**src/rtl/servo_move_scheduler.sv**
```systemverilog
// rtl/servo_move_scheduler.sv - queues low/high servo moves and times target/neutral duty for the PWM driver
module servo_move_scheduler #(
    parameter logic [9:0] NEUTRAL_DUTY  = 10'd77,
    parameter logic [9:0] LOW_DUTY      = 10'd51,
    parameter logic [9:0] HIGH_DUTY     = 10'd92,
    parameter int         HOLD_CYCLES   = 12500000,
    parameter int         SETTLE_CYCLES = 2500000,
    parameter int         CNT_W         = 24
) (
    input  logic       clk25mhz,
    input  logic       reset,
    input  logic       cmd_valid,
    input  logic [1:0] cmd_dir,
    output logic       cmd_ready,
    input  logic       abort,
    output logic [9:0] duty_cycle_output,
    output logic       busy,
    output logic       move_done,
    output logic       cmd_error
);

    typedef enum logic [1:0] {
        ST_IDLE,
        ST_MOVE,
        ST_SETTLE
    } state_t;

    localparam logic [CNT_W-1:0] HOLD_LOAD   = CNT_W'(HOLD_CYCLES - 1);
    localparam logic [CNT_W-1:0] SETTLE_LOAD = CNT_W'(SETTLE_CYCLES - 1);

    state_t           state_q, state_d;
    logic [CNT_W-1:0] timer_q, timer_d;
    logic [9:0]       duty_q, duty_d;
    logic             head_q, head_d;
    logic             tail_q, tail_d;
    logic [1:0]       count_q, count_d;
    logic             move_done_q, move_done_d;
    logic             cmd_error_q, cmd_error_d;

    logic             cmd_legal;
    logic             transfer;
    logic             push;
    logic             pop;

    // Queue entries hold one bit: 1 = high move, 0 = low move.
    assign cmd_legal = (cmd_dir == 2'b01) || (cmd_dir == 2'b10);
    assign cmd_ready = !reset && (count_q != 2'd2) && !abort;
    assign transfer  = cmd_valid && cmd_ready;
    assign push      = transfer && cmd_legal;

    assign duty_cycle_output = duty_q;
    assign busy              = (state_q != ST_IDLE) || (count_q != 2'd0);
    assign move_done         = move_done_q;
    assign cmd_error         = cmd_error_q;

    always_comb begin
        state_d     = state_q;
        timer_d     = timer_q;
        duty_d      = duty_q;
        head_d      = head_q;
        tail_d      = tail_q;
        count_d     = count_q;
        move_done_d = 1'b0;
        cmd_error_d = transfer && !cmd_legal;
        pop         = 1'b0;

        if (abort) begin
            count_d = 2'd0;
            duty_d  = NEUTRAL_DUTY;
            timer_d = SETTLE_LOAD;
            state_d = ST_SETTLE;
        end else begin
            case (state_q)
                ST_IDLE: begin
                    if (count_q != 2'd0) begin
                        pop     = 1'b1;
                        duty_d  = head_q ? HIGH_DUTY : LOW_DUTY;
                        timer_d = HOLD_LOAD;
                        state_d = ST_MOVE;
                    end else begin
                        duty_d = NEUTRAL_DUTY;
                    end
                end
                ST_MOVE: begin
                    if (timer_q != '0) begin
                        timer_d = timer_q - CNT_W'(1);
                    end else begin
                        duty_d  = NEUTRAL_DUTY;
                        timer_d = SETTLE_LOAD;
                        state_d = ST_SETTLE;
                    end
                end
                ST_SETTLE: begin
                    if (timer_q != '0) begin
                        timer_d = timer_q - CNT_W'(1);
                    end else begin
                        move_done_d = 1'b1;
                        state_d     = ST_IDLE;
                    end
                end
                default: begin
                    duty_d  = NEUTRAL_DUTY;
                    state_d = ST_IDLE;
                end
            endcase

            // Push never coincides with a full queue, so push+pop implies exactly one entry.
            case ({push, pop})
                2'b11: head_d = cmd_dir[1];
                2'b10: begin
                    if (count_q == 2'd0) begin
                        head_d = cmd_dir[1];
                    end else begin
                        tail_d = cmd_dir[1];
                    end
                    count_d = count_q + 2'd1;
                end
                2'b01: begin
                    head_d  = tail_q;
                    count_d = count_q - 2'd1;
                end
                default: ;
            endcase
        end
    end

    always_ff @(posedge clk25mhz or posedge reset) begin
        if (reset) begin
            state_q     <= ST_IDLE;
            timer_q     <= '0;
            duty_q      <= NEUTRAL_DUTY;
            head_q      <= 1'b0;
            tail_q      <= 1'b0;
            count_q     <= 2'd0;
            move_done_q <= 1'b0;
            cmd_error_q <= 1'b0;
        end else begin
            state_q     <= state_d;
            timer_q     <= timer_d;
            duty_q      <= duty_d;
            head_q      <= head_d;
            tail_q      <= tail_d;
            count_q     <= count_d;
            move_done_q <= move_done_d;
            cmd_error_q <= cmd_error_d;
        end
    end

endmodule

```
**config.mk**
```make
export PLATFORM = ihp-sg13g2
export DESIGN_NAME = servo_move_scheduler
export DESIGN_NICKNAME = d
export VERILOG_FILES = /design/src/rtl/servo_move_scheduler.sv
export SDC_FILE = /design/constraint.sdc
export NUM_CORES = 1
export LEC_CHECK = 0
export BUFFER_PORTS_ARGS = -buffer_cell sg13g2_buf_2
export CAP_MARGIN = 20
export CORE_ASPECT_RATIO = 0.8
export CORE_MARGIN = 17
export CORE_UTILIZATION = 30
export CTS_CLUSTER_DIAMETER = 80
export DETAILED_ROUTE_END_ITERATION = 16
export PLACE_DENSITY = 0.43
export SLEW_MARGIN = 10
export SYNTH_ARGS = -nofsm -noshare
export SYNTH_HDL_FRONTEND = slang
export SYNTH_SLANG_ARGS = --single-unit
```
**constraint.sdc**
```tcl
create_clock -name clk25mhz -period 3.6 [get_ports clk25mhz]
set_clock_uncertainty 0.15 [all_clocks]
set_input_delay 0.36 -clock clk25mhz [delete_from_list [all_inputs] [get_ports clk25mhz]]
set_output_delay 0.36 -clock clk25mhz [all_outputs]
set_load 0.005 [all_outputs]
```
[After elaboration in Yosys (flattened, before gate mapping)]
Index checks and enable logic that the tools add are counted.
Word-level totals
  bits of input ports: 6
  bits in registers: 42
  logic and storage cells: 75
  output and inout port bits: 14
Operators by class
  bitwise logic cells: 2
  reduce and logical (&&, ||, !) cells: 23
  add/sub/neg operators: 3
  equality and inequality tests: 14
  multiplexer cells: 25
Operators by type and width (number)
  $mux W24: 4
  $pmux W24 S3: 1
  $pmux W10 S3: 1
  $reduce_bool A24 Y1: 1
  $sub A24 B1 Y24 const B: 1
  $mux W10: 2
  $mux W7: 2
  $ne A3 B3 Y1 const B: 4
  $reduce_and A3 Y1: 4
  $mux W2: 5
  $eq A2 B2 Y1 const B: 4
  $mux W1: 7
  $eq A2 B1 Y1 const B: 3
  $ne A2 B2 Y1 const B: 3
  $pmux W2 S3: 1
  $reduce_bool A3 Y1: 2
  $logic_and A1 B1 Y1: 5
  $logic_not A2 Y1: 2
  $pmux W2 S2: 1
  $reduce_bool A2 Y1: 2
  $reduce_bool A4 Y1: 1
  $logic_not A1 Y1: 3
  $pmux W1 S3: 1
  $add A2 B1 Y2 const B: 1
  other kinds (4): 6

[Depth between registers and ports, before layout]
Gate-level depths: netlist of the first run.
  word-level depth: 8
  gate-level depth with buffers: 8
  depth with buffers taken out: 6

[Least setup slack after synthesis of the first run]
No wires, ideal clock.
  kind: reg-to-reg
  start: reg timer_q[2]
  end: reg timer_q[11]
  buffers on the path: 2
  data required time: 3.323 ns
  arrival time: 1.316 ns
  slack: 2.007 ns
  period minus slack after synthesis: 1.593 ns
  cell stages (with the launch flop): 9
  library setup time: 0.127 ns
  cells stage by stage: dfrbpq_1 -> nor4_2 -> and3_2 -> nand4_1 -> a21o_1 -> buf_4 -> buf_8 -> o21ai_1 -> a22oi_1
On the way
  cells in the longest elaborated chain, start to end: 4
  elaborated cells on any way between the ends: 8
  classes of those cells: add/sub: 1; eq/ne: 1; mux: 4; reduce/logical: 2
Ends and longest elaborated chain
  start: declaration: RTL line 32  | logic [CNT_W-1:0] timer_q, timer_d;
  start signal: assignment: RTL line 139  | timer_q <= timer_d;
  $sub A24 B1 Y24 / $reduce_bool A24 Y1 (equally long branches)
  $mux W24, on equally long branches: RTL line 94, 85
  $pmux W24 S3: RTL line 73  | case (state_q)
  $mux W24: RTL line 67  | if (abort) begin
Several ways; a longest one is shown, not always the timed one. The select of a mux whose other input is x is not followed.
A chain may end at the register's enable or synchronous reset.

[Final worst setup path of the first run]
  start: reg timer_q[2]
  end: reg timer_q[12]
Same word-level chain as after synthesis.

==> results.json, run 1 <==
{
  "crit_family": "simple AND/OR/NAND/NOR gates",
  "fin_nets": 264,
  "synth.most_common_cell": "o21ai_1",
  "gp_congestion": 0.4509,
  "slowest_delay_ps": 310,
  "numCtsBuffers": 9,
  "rsz0062_at_grt": "false",
  "tritoncts": "done",
  "wl_mm": 6.619,
  "die-height_um": 132.2,
  "ctsResizeCount": 0,
  "port_buffers": 16,
  "io_pins": 20,
  "slew_viol_final": 0,
  "cpMaxStageDelayCell": "nor4_2",
  "endpoint_kind": "flip-flop",
  "place_area_um2": 3732,
  "n_fill_cell": 772,
  "dr.pass1.iters": 4,
  "fp.coreArea_um2": 11570,
  "drv_cap": 0,
  "die_w_um": 156.8,
  "synth.largest_area_cell": "dfrbpq_1",
  "worst-path-buf-inv": 1,
  "num_antenna_cells": 0,
  "tightest_slew_ps": 335.3,
  "synth_cell_types": 30,
  "setup_tns_ps": 0,
  "cp_data_arrival_time_ps": 1920,
  "n_tap_cell": 0,
  "antenna_left": 0,
  "utilization_pct": 33.58,
  "cts_hold_buf": 0,
  "finalCriticalPeriod_ps": 1959,
  "root_buffer": "buf_4",
  "cts_sinks": 36,
  "hold_ws_ps": 140.4,
  "period_share_pct": 54.42,
  "postLayoutCellArea_um2": 3885,
  "synth_common_cells": "o21ai_1 (37), dfrbpq_1 (36), nor2_1 (21)",
  "grt_max_degree": 9,
  "grt_pass1_vias": 1814,
  "antenna_found_initial": 0,
  "htreeDepth": 3,
  "synth_warnings": 1,
  "wl_per_cell_um": 25.46,
  "clkLatencyLatePin_ps": 230,
  "via_per_inst": 6.377,
  "clkTransAtPathRegs_ps": 40,
  "crit_required_ps": 3560,
  "worstSetupPathType": "flip-flop to flip-flop",
  "power_density_nw_per_um2": 211.8,
  "status": "finished, final reports clean",
  "cp_max_fo": 8,
  "synth_top_area_share_pct": 48.75,
  "dieArea_um2": 20730,
  "postCtsSetupRepairBufs": 0,
  "hold_viol_final": 0,
  "finalSetupViolCount": 0,
  "start_util_pct": 31.28,
  "syn_inst": 232,
  "drc_errors": 0,
  "drt-initial-drc-count": 65,
  "hpwl_mm": 5.020,
  "power.leakage_nw": 490.8,
  "ys_seq_elements": 36,
  "synth.area.top_cells": "dfrbpq_1 (49%), o21ai_1 (9.3%), nor2_1 (4.2%)",
  "start_kind": "flip-flop",
  "max_slew_margin_pct": 86.63,
  "overflow": 0,
  "ir_worst_vdd_uv": 1887,
  "syn_avg_cell_area_um2": 15.59,
  "fmax_ghz": 0.5105,
  "grt_usage_pct": 4.556,
  "syn2layout_area_growth_pct": 7.372,
  "hp-class": "primary input to flip-flop",
  "drive_gt1_share_pct": 11.92,
  "synth_ff_type": "dfrbpq_1",
  "drv_fanout": 0,
  "yosysSeqAreaShare_pct": 48.75,
  "worstPathCellList": "nor4_2 > and3_2 > nand4_1 > a21o_1 > buf_1 > o21ai_1 > a22oi_1",
  "syn-cell-area_um2": 3618,
  "cts.path.max_buffers": 2,
  "grt_pass1_wl_mm": 10.58,
  "row_count": 25,
  "num_vias": 1658
}
worst register-to-register path, delay by kind of cell (launching register included):
kind | cells | stage delay, ps
AO/OA/AOI/OAI | 3 | 430
buffers and inverters | 1 | 170
flip-flops | 1 | 220
AND/OR/NAND/NOR | 3 | 860
cells in the final DEF (no fill, tap or decap):
cell      count
a21oi_1      11
nor4_1        5
and3_1        1
nor2b_1       3
inv_1        19
xor2_1        3
a21o_1       11
nand4_1       5
a22oi_1       8
buf_4         9
or3_1         2
and3_2        2
or2_1         5
tielo         3
nand2_1      14
nand3b_1      1
mux2_1        3
or4_1         1
dfrbpq_1     36
nand3_1       4
buf_2        16
nand2b_1     12
a21oi_2       2
nor4_2        2
xnor2_1       3
and2_1        4
o21ai_1      37
buf_1        10
nor3_1        7
nor2_1       21
final timing paths:
path	startpoint	to	cells past startpoint	slack, ps
worst min-delay path	cmd_valid	cmd_error	3	140
worst max-delay path	timer_q[2]	timer_q[12]	7	1640
max in group asynchronous	reset	duty_cycle_output[0]	4	2470
worst min register to register	duty_cycle_output[3]	duty_cycle_output[3]	1	160
worst max register to register	timer_q[2]	timer_q[12]	7	1640
min in group asynchronous	reset	timer_q[11]	2	300
sequential cells by signal, indices dropped and copies added, names as in the netlist:
register	count
tail_q	1
duty_cycle_output	4
move_done	1
timer_q	24
state_q	2
head_q	1
count_q	2
cmd_error	1
report_power, final:
group / switching (mW) / internal [mW]
combinational: 0.0309 / 0.0209
clock: 0.0965 / 0.0948
sequential: 0.0175 / 0.562
per-stage QoR:
step,cells,power (mW),setup slack (ps)
final,260,0.8228,1641
after global routing,260,0.8545,1471
after CTS,260,0.8290,1646
after detailed placement,247,0.6369,1650
after global placement,247,0.6384,1767
after floorplan,234,0.6200,2007
logic make-up (layout without fill, tap and decap cells):
group                  count (synthesis)  after routing  share of synthesized area [%]
AO/OA/AOI/OAI                         69             69                          19.10
XOR/XNOR                               6              6                          2.407
buffers and inverters                 28             54                          5.517
flip-flops                            36             36                          48.75
multiplexers                           3              3                          1.505
other                                  1              3                         0.2006
AND/OR/NAND/NOR                       89             89                          22.52
cell type report:
cell class                      instances  area [µm²]  share of cell area, %
Sequential cell                        36        1764                  45.40
Inverter                               15       81.65                  2.102
Clock inverter                          4       21.77                 0.5605
Clock buffer                            9       130.6                  3.363
Timing Repair Buffer                   26       217.7                  5.605
Multi-Input combinational cell        167        1647                  42.41
Tie cell                                3       21.77                 0.5605
metal layers:
layer   routed length (µm)  part of all wire [%]  global-route usage [%]
Metal5                   0                     0                       0
Metal4                  53                  0.80                       0
Metal3                3506                    53                   9.066
Metal2                3059                    46                   9.105
Note: power is estimated with default switching activity, not from simulation.
==> run 2, diff against run 1 <==
--- a/config.mk
+++ b/config.mk
@@ -12,7 +12,7 @@
 export CORE_UTILIZATION = 30
 export CTS_CLUSTER_DIAMETER = 80
 export DETAILED_ROUTE_END_ITERATION = 16
-export PLACE_DENSITY = 0.43
+export PLACE_DENSITY = 0.45
 export SLEW_MARGIN = 10
 export SYNTH_ARGS = -nofsm -noshare
 export SYNTH_HDL_FRONTEND = slang
==> constraint.sdc (replaced) <==
create_clock -name clk25mhz -period 1.7 [get_ports clk25mhz]
set_clock_uncertainty 0.15 [all_clocks]
set_input_delay 0.17 -clock clk25mhz [delete_from_list [all_inputs] [get_ports clk25mhz]]
set_output_delay 0.17 -clock clk25mhz [all_outputs]
set_load 0.005 [all_outputs]
==> results.json, run 2 (same netlist as run 1, synthesis figures left out) <==
{
  "die_w_um": 156.8,
  "stdcell_count": 287,
  "crit_required_ps": 1640,
  "fmax_ghz": 0.6215,
  "start_util_pct": 31.28,
  "rsz0062_at_grt": "true",
  "finalCriticalPeriod_ps": 1609,
  "die-height_um": 132.2,
  "r2r_start": "timer_q[17]",
  "antenna_found_initial": 0,
  "tritoncts": "done",
  "cts.path.max_buffers": 2,
  "multiInputGateArea_um2": 1647,
  "grt_pass1_wl_mm": 11.17,
  "finalSetupViolCount": 0,
  "p_sw_uw": 317.0,
  "switching_share_pct": 17.96,
  "cts_sinks": 36,
  "drc_errors": 0,
  "numCtsBuffers": 9,
  "place_ws_ps": 75.03,
  "slew_viol_final": 0,
  "worstPathCellList": "or4_1 > nor4_2 > nand4_1 > buf_2 > a21oi_2 > buf_1 > o21ai_1 > a21oi_1",
  "n_tap_cell": 0,
  "num_antenna_cells": 0,
  "grt_usage_pct": 4.839,
  "n_fill_cell": 759,
  "power_density_nw_per_um2": 429.9,
  "clkLatencyLatePin_ps": 230,
  "num_vias": 1805,
  "grt_pass1_vias": 1909,
  "p_clk_share_pct": 23.1,
  "largest-register": "timer_q",
  "min_from": "cmd_dir[0]",
  "cpMaxStageDelayCell": "or4_1",
  "via_per_inst": 6.289,
  "dieArea_um2": 20730,
  "status": "finished, final reports clean",
  "drv_cap": 0,
  "grt.metal2_usage_pct": 9.687,
  "worst_setup_path_startpoint": "timer_q[17]",
  "row_count": 25,
  "fp.coreArea_um2": 11570,
  "grt-busiest-layer": "Metal2",
  "fin_nets": 291,
  "seq_power_share_pct": 69.1,
  "largest_reg_flops": 24,
  "period_share_pct": 94.65,
  "gp_congestion": 0.4671,
  "ir_worst_vdd_uv": 6180,
  "ctsResizeCount": 0,
  "final_cell_mix": "o21ai_1 (37), dfrbpq_1 (36), buf_1 (31), nor2_1 (21), buf_2 (20)",
  "drive_gt1_share_pct": 12.20,
  "hold_viol_final": 0,
  "grt_max_degree": 9,
  "dr.pass1.iters": 4,
  "htreeDepth": 3,
  "port_buffers": 16,
  "io_pins": 20,
  "root_buffer": "buf_4",
  "regArea_um2": 1764,
  "power.leakage_nw": 480.7,
  "p_int_mw": 1.448,
  "setup_tns_ps": 0,
  "hpwl_mm": 5.309,
  "antenna_left": 0,
  "max_slew_margin_pct": 87.99,
  "wl_mm": 7.095,
  "drt-initial-drc-count": 56,
  "worstSetupPathType": "flip-flop to flip-flop",
  "combPwrFrac_pct": 7.8,
  "slowest_delay_ps": 270,
  "wl_per_cell_um": 24.72,
  "syn2layout_area_growth_pct": 13.49,
  "hp-class": "primary input to flip-flop",
  "clkTransAtPathRegs_ps": 50,
  "metal4_usage_pct": 0,
  "cp_data_arrival_time_ps": 1550,
  "tightest_slew_ps": 301.1,
  "dp.cells": 270,
  "endpoint_kind": "flip-flop",
  "drv_fanout": 0,
  "start_kind": "flip-flop",
  "overflow": 0,
  "metal3_usage_pct": 9.614,
  "layout_commonest_cell": "o21ai_1",
  "cp_max_fo": 5,
  "layout_setup_ws_ps": 90.91
}
[run 2: cell types whose count changed in the layout (fill, tap and decap cells not counted)]
cell / previous run / this run
buf_1: 10 / 31
buf_2: 16 / 20
dlygate4sd3_1: 0 / 2
[run 2: metal layers]
metal   part of all wire [%]  wire, µm
Metal5                     0         0
Metal4                  0.49        35
Metal3                    54      3804
Metal2                    46      3254
[run 2: cell type report]
| cell class | instances | area share (%) |
|---|---|---|
| inverters | 15 | 1.989 |
| flip-flops and latches | 36 | 42.95 |
| clock buffers | 9 | 3.182 |
| repair buffers | 53 | 10.69 |
| clock inverters | 4 | 0.5303 |
| tie cells | 3 | 0.5303 |
| multi-input cells | 167 | 40.12 |
[run 2: final timing paths]
check,to,slack (ps),cells past startpoint
max in group asynchronous,duty_cycle_output[0],850,4
setup / recovery,timer_q[14],90,8
hold / removal,cmd_error,30,3
min in group asynchronous,cmd_error,170,2
hold reg to reg,duty_cycle_output[4],160,1
setup reg to reg,timer_q[14],90,8
[run 2: power by group through the flow]
stage / registers, mW / logic [mW] / clock network [mW]
finish: 1.22 / 0.137 / 0.408
global route: 1.22 / 0.154 / 0.456
CTS: 1.22 / 0.136 / 0.420
detailed placement: 1.23 / 0.133 / 0
global placement: 1.23 / 0.132 / 0
floorplan: 1.23 / 0.0815 / 0
[run 2: timing repair]
item                       4_1_cts  5_1_grt
setup buffers                    0        2
hold buffers                     2        0
setup endpoints to repair        0       20
hold endpoints to repair         2        0
[run 2: critical path: cells and delay by family, from the launching register on]
| family | cells | cell delay, ps |
|---|---|---|
| simple gates | 3 | 570 |
| flops | 1 | 210 |
| compound gates | 3 | 280 |
| buf+inv | 2 | 260 |
[run 2: metrics by stage]
stage	util (%)	cell area, µm²	hold WS [ps]	power [mW]
5_1_grt	35.50	4106	47.57	1.834
4_1_cts	35.36	4090	20.65	1.776
3_3_place_gp	33.76	3905	143.0	1.366
3_5_place_dp	33.76	3905	148.7	1.364
6_report	35.50	4106	28.97	1.765
2_1_floorplan	-	3632	106.3	1.313
==> run 3, diff against run 2 <==
--- a/config.mk
+++ b/config.mk
@@ -7,9 +7,9 @@
 export LEC_CHECK = 0
 export BUFFER_PORTS_ARGS = -buffer_cell sg13g2_buf_2
 export CAP_MARGIN = 20
-export CORE_ASPECT_RATIO = 0.8
 export CORE_MARGIN = 17
 export CORE_UTILIZATION = 30
+export CTS_BUF_LIST = sg13g2_buf_4
 export CTS_CLUSTER_DIAMETER = 80
 export DETAILED_ROUTE_END_ITERATION = 16
 export PLACE_DENSITY = 0.45
==> results.json, run 3 (same netlist as run 1, synthesis figures left out) <==
{
  "clkTransAtPathRegs_ps": 40,
  "fin_nets": 286,
  "gp_congestion": 0.4594,
  "power.total_mw": 1.762,
  "tightest_slew_ps": 259.8,
  "drv_fanout": 0,
  "io_pins": 20,
  "drv_cap": 0,
  "htreeDepth": 3,
  "postLayoutCellArea_um2": 4111,
  "hold_viol_final": 0,
  "largest-register": "timer_q",
  "die-height_um": 143.8,
  "setup_tns_ps": 0,
  "overflow": 0,
  "root_buffer": "buf_4",
  "tritoncts": "done",
  "via_per_inst": 6.149,
  "slew_viol_final": 0,
  "layout_setup_ws_ps": 125.6,
  "cts_sinks": 36,
  "fmax_ghz": 0.6352,
  "cp_max_fo": 8,
  "layout_commonest_cell": "o21ai_1",
  "place_area_um2": 3892,
  "n_tap_cell": 0,
  "hp-class": "primary input to flip-flop",
  "largest_reg_flops": 24,
  "status": "finished, final reports clean",
  "grt_pass1_wl_mm": 11.38,
  "worstSetupPathType": "flip-flop to flip-flop",
  "grt_usage_pct": 5.091,
  "row_count": 28,
  "power_density_nw_per_um2": 428.5,
  "num_vias": 1734,
  "stdcell_count": 282,
  "wl_mm": 7.089,
  "rsz0062_at_grt": "false",
  "grt_pass1_vias": 1797,
  "crit_required_ps": 1660,
  "dr.pass1.iters": 6,
  "cp_data_arrival_time_ps": 1540,
  "n_fill_cell": 793,
  "period_share_pct": 92.61,
  "hold_ws_ps": 26.13,
  "die_w_um": 143.8,
  "clkLatencyLatePin_ps": 230,
  "power.leakage_nw": 476.2,
  "drt-initial-drc-count": 82,
  "syn2layout_area_growth_pct": 13.64,
  "drive_gt1_share_pct": 13.12,
  "cts.path.max_buffers": 2,
  "dp.cells": 264,
  "place_ws_ps": 64.39,
  "dieArea_um2": 20680,
  "hpwl_mm": 5.247,
  "port_buffers": 16,
  "finalSetupViolCount": 0,
  "wl_per_cell_um": 25.14,
  "endpoint_kind": "flip-flop",
  "final_cell_mix": "o21ai_1 (37), dfrbpq_1 (36), buf_1 (23), nor2_1 (21), buf_2 (20)",
  "num_antenna_cells": 0,
  "drc_errors": 0,
  "finalCriticalPeriod_ps": 1574,
  "ir_worst_vdd_uv": 3932,
  "numCtsBuffers": 9,
  "antenna_left": 0,
  "grt_max_degree": 9,
  "utilization_pct": 35.50,
  "start_kind": "flip-flop",
  "fp.coreArea_um2": 11580,
  "start_util_pct": 31.23,
  "antenna_found_initial": 0,
  "max_slew_margin_pct": 89.64
}
==> run 3: changes by cell type in the layout (fill, tap and decap cells not counted) <==
cell,delta
buf_1,-8
buf_8,+2
dlygate4sd3_1,+1
==> run 3: what timing repair did <==
item / CTS / global route
resized for setup: 0 / 1
hold endpoints to repair: 4 / 0
hold buffers: 3 / 0
setup endpoints to repair: 0 / 14
setup buffers: 0 / 2
==> run 3: final cells by class <==
class / instances / area [µm²] / share of cell area, %
repair buffers: 48 / 444.5 / 10.81
clock buffers: 9 / 130.6 / 3.177
flip-flops and latches: 36 / 1764 / 42.90
inverters: 15 / 81.65 / 1.986
clock inverters: 4 / 21.77 / 0.5296
multi-input cells: 167 / 1647 / 40.07
tie cells: 3 / 21.77 / 0.5296
==> run 3: worst paths after layout <==
| path | start | endpoint | slack, ps | cells after the start |
|---|---|---|---|---|
| worst max-delay path | timer_q[17] | duty_cycle_output[0] | 130 | 8 |
| worst min-delay path | cmd_dir[0] | cmd_error | 30 | 3 |
| worst max register to register | timer_q[17] | duty_cycle_output[0] | 130 | 8 |
| worst min register to register | duty_cycle_output[4] | duty_cycle_output[4] | 160 | 1 |
| max in group asynchronous | reset | timer_q[0] | 910 | 3 |
| min in group asynchronous | reset | cmd_error | 180 | 2 |
==> run 3: power by group <==
group	internal, mW	total [mW]	switching, mW
sequential	1.19	1.23	0.0383
combinational	0.0541	0.123	0.0690
clock	0.201	0.411	0.210
==> run 3: critical path: stages (launching register included) <==
cell and delay, ps:
dfrbpq_1 200, or4_1 260, nor4_2 150, and3_2 210
a21oi_1 150, buf_8 130, buf_1 80, a22oi_1 80
inv_1 40
==> run 3: layer usage <==
layer / up-vias / GRT usage [%] / wire, µm
Metal5: - / 0 / 0
Metal4: 0 / 0 / 81
Metal3: 19 / 8.667 / 3393
Metal2: 786 / 12.06 / 3614
Metal1: 929 / - / -
